File: config.mk
export PLATFORM = ihp-sg13g2
export DESIGN_NAME = urng_pair_fifo_flat
export DESIGN_NICKNAME = d
export VERILOG_FILES = /design/src/rtl/urng_pair_fifo_if.sv /design/src/rtl/urng_pair_fifo.sv /design/src/flat_wrapper.sv
export SDC_FILE = /design/constraint.sdc
export NUM_CORES = 1
export LEC_CHECK = 0
export BUFFER_PORTS_ARGS = -buffer_cell sg13g2_buf_4
export CAP_MARGIN = 15
export CORE_AREA = 18 18 304 278
export CTS_CLUSTER_SIZE = 6
export DETAILED_ROUTE_END_ITERATION = 16
export DIE_AREA = 0 0 322 296
export PLACE_DENSITY_LB_ADDON = 0.05
export SLEW_MARGIN = 10
export SYNTH_ARGS = -nofsm -noshare
export SYNTH_HDL_FRONTEND = slang
export SYNTH_SLANG_ARGS = --single-unit
File: constraint.sdc
create_clock -name clk -period 1.54 [get_ports clk]
set_input_delay 0.308 -clock clk [delete_from_list [all_inputs] [get_ports clk]]
set_output_delay 0.308 -clock clk [all_outputs]
set_load 0.02 [all_outputs]
File: src/rtl/urng_pair_fifo_if.sv
// rtl/urng_pair_fifo_if.sv - uniform word input stream and u0/u1 pair output stream of urng_pair_fifo
interface urng_pair_fifo_if;
  logic        in_valid;
  logic [31:0] in_data;
  logic        in_ready;
  logic        out_valid;
  logic        out_ready;
  logic [47:0] u0;
  logic [15:0] u1;

  // Producer of words and consumer of pairs (generator + Box-Muller side).
  modport master (
    output in_valid,
    output in_data,
    output out_ready,
    input  in_ready,
    input  out_valid,
    input  u0,
    input  u1
  );

  // The pairing FIFO itself.
  modport slave (
    input  in_valid,
    input  in_data,
    input  out_ready,
    output in_ready,
    output out_valid,
    output u0,
    output u1
  );
endinterface

File: src/rtl/urng_pair_fifo.sv
// rtl/urng_pair_fifo.sv - packs 32-bit uniform word pairs into u0/u1 Box-Muller operands behind a small FIFO
// Optional macro U0_ZERO_GUARD_EN: replace an all-zero u0 with 48'h1 at push.
module urng_pair_fifo #(
  parameter int DEPTH  = 4,
  parameter int AW     = 2,
  parameter int DROP_W = 16
) (
  input  logic              clk,
  input  logic              rst,
  input  logic              flush,
  urng_pair_fifo_if.slave   bus,
  output logic [AW:0]       level,
  output logic [DROP_W-1:0] drop_cnt
);

  typedef enum logic {
    ST_EMPTY = 1'b0,
    ST_HALF  = 1'b1
  } state_t;

  localparam logic [AW:0] LEVEL_FULL = (AW+1)'(DEPTH);

  state_t              state_q, state_d;
  logic [31:0]         hold_q, hold_d;
  logic [AW-1:0]       wptr_q, wptr_d;
  logic [AW-1:0]       rptr_q, rptr_d;
  logic [AW:0]         level_q, level_d;
  logic [DROP_W-1:0]   drop_q, drop_d;
  logic [63:0]         mem_q [DEPTH];

  logic                half;
  logic                full;
  logic                in_ready;
  logic                out_valid;
  logic                accept;
  logic                pop;
  logic                push;
  logic                drop;
  logic [47:0]         packed_u0;
  logic [47:0]         store_u0;
  logic [63:0]         entry;

  assign half      = (state_q == ST_HALF);
  assign full      = (level_q == LEVEL_FULL);
  assign out_valid = (level_q != '0);

  // Completing a pair into a full FIFO is only safe when the head leaves this cycle.
  assign in_ready  = !half || !full || bus.out_ready;

  assign accept    = bus.in_valid && in_ready && !flush;
  assign pop       = out_valid && bus.out_ready && !flush;
  assign push      = accept && half;
  assign drop      = bus.in_valid && !in_ready && !flush;

  assign packed_u0 = {hold_q, bus.in_data[31:16]};

`ifdef U0_ZERO_GUARD_EN
  // The downstream -ln(u0) stage must never see zero.
  assign store_u0  = (packed_u0 == 48'h0) ? 48'h1 : packed_u0;
`else
  assign store_u0  = packed_u0;
`endif

  assign entry     = {store_u0, bus.in_data[15:0]};

  always_comb begin
    state_d = state_q;
    hold_d  = hold_q;
    if (flush) begin
      state_d = ST_EMPTY;
    end else if (accept) begin
      case (state_q)
        ST_EMPTY: begin
          hold_d  = bus.in_data;
          state_d = ST_HALF;
        end
        ST_HALF: begin
          state_d = ST_EMPTY;
        end
        default: begin
          state_d = ST_EMPTY;
        end
      endcase
    end
  end

  always_comb begin
    wptr_d  = wptr_q;
    rptr_d  = rptr_q;
    level_d = level_q;
    drop_d  = drop_q;
    if (flush) begin
      wptr_d  = '0;
      rptr_d  = '0;
      level_d = '0;
    end else begin
      if (push) begin
        wptr_d = wptr_q + 1'b1;
      end
      if (pop) begin
        rptr_d = rptr_q + 1'b1;
      end
      case ({push, pop})
        2'b10:   level_d = level_q + 1'b1;
        2'b01:   level_d = level_q - 1'b1;
        default: level_d = level_q;
      endcase
      if (drop && (drop_q != '1)) begin
        drop_d = drop_q + 1'b1;
      end
    end
  end

  always_ff @(posedge clk or negedge rst) begin
    if (!rst) begin
      state_q <= ST_EMPTY;
      hold_q  <= '0;
      wptr_q  <= '0;
      rptr_q  <= '0;
      level_q <= '0;
      drop_q  <= '0;
    end else begin
      state_q <= state_d;
      hold_q  <= hold_d;
      wptr_q  <= wptr_d;
      rptr_q  <= rptr_d;
      level_q <= level_d;
      drop_q  <= drop_d;
    end
  end

  // Flush leaves the array untouched; only the pointers forget it.
  always_ff @(posedge clk or negedge rst) begin
    if (!rst) begin
      for (int i = 0; i < DEPTH; i++) begin
        mem_q[i] <= '0;
      end
    end else if (push && !flush) begin
      mem_q[wptr_q] <= entry;
    end
  end

  assign bus.in_ready  = in_ready;
  assign bus.out_valid = out_valid;
  assign bus.u0        = mem_q[rptr_q][63:16];
  assign bus.u1        = mem_q[rptr_q][15:0];
  assign level         = level_q;
  assign drop_cnt      = drop_q;

endmodule
File: src/flat_wrapper.sv
// flat-port wrapper written by rule: the top's interface ports become plain ports
module urng_pair_fifo_flat 
#(
  parameter int DEPTH  = 4,
  parameter int AW     = 2,
  parameter int DROP_W = 16
)
  (clk, rst, flush, level, drop_cnt, bus_in_valid, bus_in_data, bus_out_ready, bus_in_ready, bus_out_valid, bus_u0, bus_u1);
  urng_pair_fifo_if bus_i ();
  input  logic clk;
  input  logic rst;
  input  logic flush;
  output logic [AW:0] level;
  output logic [DROP_W-1:0] drop_cnt;
  input wire logic [$bits(bus_i.in_valid)-1:0] bus_in_valid;
  input wire logic [$bits(bus_i.in_data)-1:0] bus_in_data;
  input wire logic [$bits(bus_i.out_ready)-1:0] bus_out_ready;
  output wire logic [$bits(bus_i.in_ready)-1:0] bus_in_ready;
  output wire logic [$bits(bus_i.out_valid)-1:0] bus_out_valid;
  output wire logic [$bits(bus_i.u0)-1:0] bus_u0;
  output wire logic [$bits(bus_i.u1)-1:0] bus_u1;
  assign bus_i.in_valid = bus_in_valid;
  assign bus_i.in_data = bus_in_data;
  assign bus_i.out_ready = bus_out_ready;
  assign bus_in_ready = bus_i.in_ready;
  assign bus_out_valid = bus_i.out_valid;
  assign bus_u0 = bus_i.u0;
  assign bus_u1 = bus_i.u1;
  urng_pair_fifo #(.DEPTH(DEPTH), .AW(AW), .DROP_W(DROP_W)) u_core (.clk(clk), .rst(rst), .flush(flush), .bus(bus_i), .level(level), .drop_cnt(drop_cnt));
endmodule
==> reports/qor.yml, run 1 <==
pwr:
  power_density_nw_per_um2: 785
  worst_vdd_drop_mv: 11.0
  p_leak_nw: 2950
placed_design:
  dpl.cell_count: 1056
  globalplace.congestion: 0.485
  dpl.hpwl_um: 35200
  place.port_buffers: 121
  dpl_cell_area_um2: 27600
cells_and_area:
  drive_gt1_frac: 0.255
  diodes: 0
  fin_util: 0.419
  layout.cell_area.non_filler_um2: 30700
  finish.net_count: 1156
  layout-area-overhead-vs-synth_pct: 20.9
  finish.cell_count_without_fillers: 1121
  filler_cell_count: 4086
outcome:
  status: "finished, final reports clean"
clock_tree:
  holdBufCountCts: 0
  cts_tree: "done"
  clkSinkCount: 312
  number_of_buffers_on_the_longest_clock_path: 3
  cts.reportedPaths.clkPinSlew_ns: 0.02
  cts_root_buffer: "sg13g2_buf_16"
  insertion_delay_ns: 0.28
  cts_repair_resize_count: 18
  htree_levels: 3
  cts_made_buffers: 61
  number_of_buffers_added_for_setup_after_cts: 0
sta:
  final-hold-violation-count: 0
  fmax_mhz: 694
  worstMarginPinSlew_ns: 0.276
  timing.max_slew.rel_slack: 0.890
  finalCritPeriodShare: 0.936
  worst_clock_skew_ns: 0.00426
  slew_violations: 0
  smallest_hold_slack_ns: 0.240
  setup_viol: 0
  post-route-min-period_ns: 1.44
  drv_fanout: 0
global_route:
  antenna_found_initial: 0
  grt_max_degree: 9
  global_route.usage.total: 0.0661
  grt_pass1_wl_um: 72800
  first_global_vias: 9068
  grt_overflow_total: 0
routing:
  metal2Wirelength_um: 26000
  detail_route.iter0.violations: 368
  avgRoutedWirePerCell_um: 42.8
  wl_metal4_um: 184
  metal3WireLength_um: 21800
  routed_wl_um: 47900
  route.detailed.vias_per_inst: 7.02
  detail-route-antenna-nets: 0
  detailedRoute.firstPassIterationCount: 4
  top_signal_layer_used: "Metal4"
  detail_route.drc_violations: 0
  count_of_vias_placed_by_the_detailed_router: 7866
synth:
  synthesis.instances: 842
  synth_cell_types: 33
  avgSynthCellArea_um2: 30.2
  yosys.area.top_type_share: 0.601
  post_synth_top_flop: "sg13g2_dfrbpq_1"
  synth_top_cells_by_area: "sg13g2_dfrbpq_1 (60%), sg13g2_mux2_1 (21%), sg13g2_mux4_1 (9.6%)"
  post_synthesis_net_count: 879
  mappedNetlistArea_um2: 25400
  synth_top_cells_by_count: "sg13g2_dfrbpq_1 (312), sg13g2_mux2_1 (288), sg13g2_mux4_1 (64)"
  post-synth-top-area-cell: "sg13g2_dfrbpq_1"
  synth_seq_cells: 312
  register_area_share_after_synthesis: 0.601
  yosys_warnings: 1
  synth.most_common_cell: "sg13g2_dfrbpq_1"
critical_path:
  required_worst_endpoint_ns: 1.23
  endpoint_arrival_time_on_the_critical_path_ns: 1.13
  crit_path_end_kind: "primary output"
  crit_fanout: 6
  timing.critical_path.from_type: "register"
  critical_path_class: "register to primary output"
run:
  max_cap_violations: 0
floorplan:
  floorplan.die_area_um2: 95300
  coreArea_um2: 73400
  die_h_um: 296
  core.rowCount: 68
  die_x_um: 322
  tap_cells: 0
  start_util: 0.346
  io-pin-count: 122
min_path:
  hold_path.class: "input pin to register"
[through the flow]
stage	setup TNS, ns	setup slack (ns)	power (mW)
2_1_floorplan	0	0.266	14.1
3_3_place_gp	0	0.0501	15.4
3_5_place_dp	0	0.00777	15.5
4_1_cts	-0.00158	-0.00158	24.3
5_1_grt	-0.000831	-0.000831	24.9
6_report	0	0.0982	24.1
[cell usage in the layout, fill, tap and decap left out, types with 2 or more instances in the layout]
master,Yosys,final
sg13g2_nand2_1,14,14
sg13g2_a21o_1,2,2
sg13g2_buf_1,14,70
sg13g2_nor2b_2,2,2
sg13g2_nand3_1,12,12
sg13g2_nand4_1,12,12
sg13g2_xor2_1,2,2
sg13g2_a21oi_1,7,7
sg13g2_a22oi_1,2,2
sg13g2_and3_1,3,3
sg13g2_nor2b_1,3,3
sg13g2_mux4_1,64,64
sg13g2_buf_4,6,137
sg13g2_nor2_1,6,6
sg13g2_and2_1,7,7
sg13g2_mux2_1,288,288
sg13g2_buf_2,13,41
sg13g2_buf_8,16,23
sg13g2_mux2_2,8,8
sg13g2_dfrbpq_2,0,2
sg13g2_o21ai_1,10,10
sg13g2_dfrbpq_1,312,310
sg13g2_xnor2_1,3,3
sg13g2_nand2b_1,4,4
sg13g2_nor3_1,5,5
sg13g2_buf_16,13,70
sg13g2_inv_1,6,6
sg13g2_or3_1,2,2
[critical path: stages (launching register included)]
cell and delay, ns:
sg13g2_dfrbpq_2 0.19, sg13g2_buf_8 0.09, sg13g2_buf_8 0.10, sg13g2_buf_16 0.09, sg13g2_mux4_1 0.27, sg13g2_buf_8 0.10
[final timing paths]
kind / end / depth (start not counted) / from / slack [ns]
hold reg to reg: u_core.drop_cnt[15] / 2 / u_core.drop_cnt[15] / 0.31
hold / removal: u_core.half / 3 / bus_in_valid / 0.24
max in group asynchronous: u_core.hold_q[2] / 4 / rst / 0.70
setup / recovery: bus_u1[14] / 5 / u_core.rptr_q[0] / 0.1
setup reg to reg: u_core.mem_q[124] / 7 / u_core.level[2] / 0.20
min in group asynchronous: u_core.drop_cnt[9] / 1 / rst / 0.28
[final cells by class]
cell class | instances | area, um^2 | area share
Inverter | 6 | 32.7 | 0.00106
Clock buffer | 65 | 2950 | 0.0959
Multi-Input combinational cell | 462 | 8820 | 0.287
Sequential cell | 312 | 15300 | 0.497
Timing Repair Buffer | 276 | 3640 | 0.118
[per-layer routing]
layer,global-route usage,vias up
Metal1,-,4009
Metal4,0,0
Metal3,0.110,46
Metal2,0.159,3811
Metal5,0,-
[power by group]
| part | total [mW] | switching (mW) | internal (mW) |
|---|---|---|---|
| Combinational | 2.63 | 1.06 | 1.58 |
| Sequential | 12.7 | 0.409 | 12.3 |
| Clock | 8.80 | 2.68 | 6.12 |
[registers in the layout, summed over array words and instances, names as in the netlist]
name and cells:
u_core.hold_q 32, u_core.mem_q 256, u_core.half 1, u_core.drop_cnt 16
u_core.rptr_q 2, u_core.level 3, u_core.wptr_q 2
[cell families after synthesis]
family,Yosys count,synth area share
AO/OA/AOI/OAI,22,0.00849
XOR/XNOR,5,0.00286
buffers and inverters,68,0.0514
flip-flops,312,0.601
multiplexers,360,0.308
AND/OR/NAND/NOR,75,0.0280
Power figures use the tool's default switching activity.
==> inputs of run 2 (changes only) <==
Settings changed: PLACE_DENSITY from default to 0.61, PLACE_DENSITY_LB_ADDON 0.05 to default.
==> reports/qor.yml, run 2 (synthesis results as in run 1) <==
critical_path:
  required_worst_endpoint_ns: 1.23
  crit_fanout: 8
  endpoint_arrival_time_on_the_critical_path_ns: 1.13
  critical_path_class: "register to primary output"
  crit_path_end_kind: "primary output"
  timing.critical_path.from_type: "register"
placed_design:
  place.port_buffers: 121
  globalplace.congestion: 0.487
  dpl.hpwl_um: 32400
min_path:
  hold_path.class: "input pin to register"
routing:
  detail_route.iter0.violations: 265
  routed_wl_um: 44700
  count_of_vias_placed_by_the_detailed_router: 7616
  detailedRoute.firstPassIterationCount: 4
  route.detailed.vias_per_inst: 6.75
  avgRoutedWirePerCell_um: 39.6
  detail_route.drc_violations: 0
  detail-route-antenna-nets: 0
floorplan:
  tap_cells: 0
  start_util: 0.346
  die_x_um: 322
  io-pin-count: 122
  floorplan.die_area_um2: 95300
  coreArea_um2: 73400
  core.rowCount: 68
  die_h_um: 296
clock_tree:
  holdBufCountCts: 0
  insertion_delay_ns: 0.28
  htree_levels: 3
  number_of_buffers_on_the_longest_clock_path: 3
  cts_tree: "done"
  cts_made_buffers: 61
  cts_root_buffer: "sg13g2_buf_16"
  cts.reportedPaths.clkPinSlew_ns: 0.02
  clkSinkCount: 312
cells_and_area:
  finish.net_count: 1163
  fin_util: 0.416
  layout_common_cells: "sg13g2_dfrbpq_1 (311), sg13g2_mux2_1 (288), sg13g2_buf_4 (144), sg13g2_buf_1 (81), sg13g2_buf_16 (66)"
  layout.cells.most_common: "sg13g2_dfrbpq_1"
  number_of_flip_flops_in_the_largest_register: 256
  drive_gt1_frac: 0.249
  filler_cell_count: 4131
  layout-area-overhead-vs-synth_pct: 20.1
  largest-register: "u_core.mem_q"
  diodes: 0
pwr:
  netSwitchingFraction: 0.170
  worst_vdd_drop_mv: 8.92
  power_density_nw_per_um2: 788
  power_mw: 24.1
  p_leak_nw: 2950
  pwr-share-comb: 0.108
  power_switching_mw: 4.10
  seqPwrFrac: 0.527
  power.share.clock: 0.366
  cellInternalPower_mw: 19.9
outcome:
  status: "finished, final reports clean"
sta:
  rsz0062_at_grt: "true"
  drv_fanout: 0
  slew_violations: 0
  worstMarginPinSlew_ns: 0.293
  timing.max_slew.rel_slack: 0.883
  setup_viol: 0
  fmax_mhz: 693
  post-route-min-period_ns: 1.44
  worst_clock_skew_ns: 0.00675
  finalCritPeriodShare: 0.937
  final-hold-violation-count: 0
  setup_tns_final_ns: 0
global_route:
  antenna_found_initial: 0
  grt_pass1_wl_um: 67700
  first_global_vias: 8914
  grt_max_degree: 9
  global_route.usage.total: 0.0609
  grt_overflow_total: 0
run:
  max_cap_violations: 0
## run 2: cell types whose count changed in the layout (fill, tap and decap cells not counted), sizes merged
cell,change
buf,+7
## run 2: per-layer routing
metal,wire (um),up-vias,global-route usage,share of wire
Metal3,21700,28,0.110,0.48
Metal5,0,-,0,0
Metal4,138,0,0,0.0031
Metal2,22900,3569,0.135,0.51
Metal1,-,4019,-,-
## run 2: worst paths after layout
check,to,slack [ns],from,depth (start not counted)
setup / recovery,bus_u0[41],0.1,u_core.rptr_q[0],4
hold / removal,u_core.wptr_q[0],0.19,flush,2
setup reg to reg,u_core.mem_q[56],0.16,u_core.level[1],7
hold reg to reg,u_core.drop_cnt[15],0.31,u_core.drop_cnt[15],2
max in group asynchronous,u_core.mem_q[198],0.64,rst,5
min in group asynchronous,u_core.mem_q[167],0.29,rst,1
## run 2: per-stage QoR
stage          worst slack, ns  std cells  hold WS [ns]  instance area, um^2
2_1_floorplan            0.266        842         0.296                25400
3_3_place_gp           -0.0616       1062         0.299                27500
3_5_place_dp           -0.0800       1063         0.307                27500
4_1_cts                 0.0130       1128         0.158                30500
5_1_grt               -0.00490       1128         0.160                30500
6_report                0.0971       1128         0.195                30500
## run 2: area by class of cell
class / count / area, um^2 / share of cell area
clock buffer: 65 / 2950 / 0.0966
inverter: 6 / 32.7 / 0.00107
multi-input combinational: 462 / 8820 / 0.289
sequential: 312 / 15300 / 0.501
timing repair buffer: 283 / 3430 / 0.112
## run 2: worst max-delay path, stage by stage (launching register included)
cell	delay (ns)
sg13g2_dfrbpq_2	0.20
sg13g2_buf_8	0.10
sg13g2_buf_4	0.17
sg13g2_mux4_1	0.28
sg13g2_buf_4	0.10
## run 2: timing repair
action | in CTS | in global routing
gates cloned | 0 | 0
endpoints found under the setup margin | 39 | 13
pin swaps | 0 | 1
resized for setup | 11 | 3
setup buffers | 0 | 0
## run 2: power groups by stage
stage          Sequential, mW  Combinational [mW]  Clock (mW)
2_1_floorplan            12.6                1.49           0
3_3_place_gp             12.7                2.65           0
3_5_place_dp             12.8                2.64           0
4_1_cts                  12.7                2.67        8.88
5_1_grt                  12.8                2.79        9.19
6_report                 12.7                2.59        8.80
==> inputs of run 3 (changes only) <==
Settings changed: CELL_PAD_IN_SITES_DETAIL_PLACEMENT from default to 0, CELL_PAD_IN_SITES_GLOBAL_PLACEMENT from default to 1, PLACE_DENSITY 0.61 to 0.67.
==> reports/qor.yml, run 3 (synthesis results as in run 1) <==
cells_and_area:
  largest-register: "u_core.mem_q"
  finish.net_count: 1168
  layout_common_cells: "sg13g2_dfrbpq_1 (311), sg13g2_mux2_1 (288), sg13g2_buf_4 (138), sg13g2_buf_1 (93), sg13g2_buf_16 (67)"
  layout.cells.most_common: "sg13g2_dfrbpq_1"
  drive_gt1_frac: 0.242
  diodes: 0
  layout-area-overhead-vs-synth_pct: 20.3
  number_of_flip_flops_in_the_largest_register: 256
  finish.cell_count_without_fillers: 1133
floorplan:
  die_x_um: 322
  coreArea_um2: 73400
  floorplan.die_area_um2: 95300
  tap_cells: 0
  die_h_um: 296
  start_util: 0.346
  io-pin-count: 122
  core.rowCount: 68
pwr:
  seqPwrFrac: 0.528
  pwr-share-comb: 0.107
  power_mw: 24.0
  p_leak_nw: 2950
  power_switching_mw: 4.05
  netSwitchingFraction: 0.169
  cellInternalPower_mw: 19.9
  power.share.clock: 0.365
  worst_vdd_drop_mv: 10.7
  power_density_nw_per_um2: 785
routing:
  route.detailed.vias_per_inst: 6.77
  detailedRoute.firstPassIterationCount: 4
  avgRoutedWirePerCell_um: 38.8
  detail-route-antenna-nets: 0
  routed_wl_um: 43900
  count_of_vias_placed_by_the_detailed_router: 7672
  detail_route.iter0.violations: 332
  detail_route.drc_violations: 0
sta:
  timing.max_slew.rel_slack: 0.894
  post-route-min-period_ns: 1.43
  drv_fanout: 0
  finalCritPeriodShare: 0.931
  slew_violations: 0
  setup_viol: 0
  fmax_mhz: 697
  worst_clock_skew_ns: 0.00761
  worstMarginPinSlew_ns: 0.265
  final-hold-violation-count: 0
  rsz0062_at_grt: "true"
critical_path:
  r2r_setup_slack_ns: 0.22
  critical_path_class: "register to primary output"
  critical_path_cell_by_cell: "buf_8, buf_1, mux4_1, buf_4"
  ff2ff_path_depth: 7
  cpMaxStageDelayCell: "sg13g2_mux4_1"
  r2r_end: "u_core.mem_q[241]"
  critPathMaxStageDelay_ns: 0.26
  crit_path_end_kind: "primary output"
  r2r_start: "u_core.level[0]"
  timing.critical_path.from_type: "register"
  endpoint_arrival_time_on_the_critical_path_ns: 1.13
  crit_fanout: 8
  required_worst_endpoint_ns: 1.23
clock_tree:
  insertion_delay_ns: 0.28
  cts.reportedPaths.clkPinSlew_ns: 0.02
  htree_levels: 3
  number_of_buffers_on_the_longest_clock_path: 3
  cts_root_buffer: "sg13g2_buf_16"
  clkSinkCount: 312
  cts_tree: "done"
  cts_made_buffers: 61
min_path:
  hold_path.class: "input pin to register"
  min-delay-start: "flush"
  min_to: "u_core.wptr_q[0]"
  min_path_cells: 2
global_route:
  grt_overflow_total: 0
  antenna_found_initial: 0
  first_global_vias: 8955
  global_route.usage.total: 0.0603
  grt_pass1_wl_um: 67200
  grt_max_degree: 9
placed_design:
  place.port_buffers: 121
  globalplace.congestion: 0.489
  dpl.hpwl_um: 32700
  dpl.cell_count: 1065
run:
  max_cap_violations: 0
outcome:
  status: "finished, final reports clean"
[run 3: changes by cell type in the layout (fill, tap and decap cells not counted), sizes merged]
cell	previous run	this run
buf	348	353
[run 3: how the worst max path moves through the flow]
stage,startpoint,end,cells after the start
finish,u_core.rptr_q[0],bus_u0[9],4
global route,u_core.rptr_q[0],bus_u0[41],4
CTS,u_core.rptr_q[0],bus_u1[12],4
detailed placement,bus_in_valid,u_core.mem_q[80],7
global placement,bus_out_ready,u_core.mem_q[18],8
floorplan,u_core.rptr_q[0],bus_u0[10],4
[run 3: layer usage]
layer,routed length (um),track usage,up-vias
Metal1,-,-,4042
Metal2,21800,0.132,3600
Metal3,22000,0.110,30
Metal4,129,0.0000441,0
Metal5,0,0,-
[run 3: repair_timing]
item                                    4_1_cts  5_1_grt
resized for setup                             9       16
endpoints found under the setup margin       45       55
hold buffers                                  0        0
setup buffers                                 0        3
[run 3: final cells by class]
class | count | area (um^2)
fillers | 4108 | 42800
flip-flops and latches | 312 | 15300
multi-input cells | 462 | 8820
repair buffers | 288 | 3490
clock buffers | 65 | 2950
inverters | 6 | 32.7
[run 3: power by group through the flow]
stage | registers, mW | logic (mW) | clock network (mW)
CTS | 12.7 | 2.65 | 8.82
global route | 12.8 | 2.79 | 9.12
global placement | 12.8 | 2.62 | 0
floorplan | 12.6 | 1.49 | 0
detailed placement | 12.8 | 2.63 | 0
finish | 12.7 | 2.57 | 8.75
[run 3: worst max-delay path, delay by kind of cell (launching register included)]
| family | cells | cell delay [ns] |
|---|---|---|
| buf+inv | 3 | 0.36 |
| flops | 1 | 0.22 |
| mux | 1 | 0.26 |
[run 3: stage by stage]
step	utilization	instance area, um^2	hold WS (ns)	setup WS (ns)	setup TNS [ns]
2_1_floorplan	-	25400	0.296	0.266	0
3_3_place_gp	0.374	27400	0.298	0.0464	0
3_5_place_dp	0.374	27400	0.304	0.0382	0
4_1_cts	0.415	30400	0.161	0.00209	0
5_1_grt	0.417	30600	0.132	-0.0101	-0.0147
6_report	0.417	30600	0.185	0.106	0
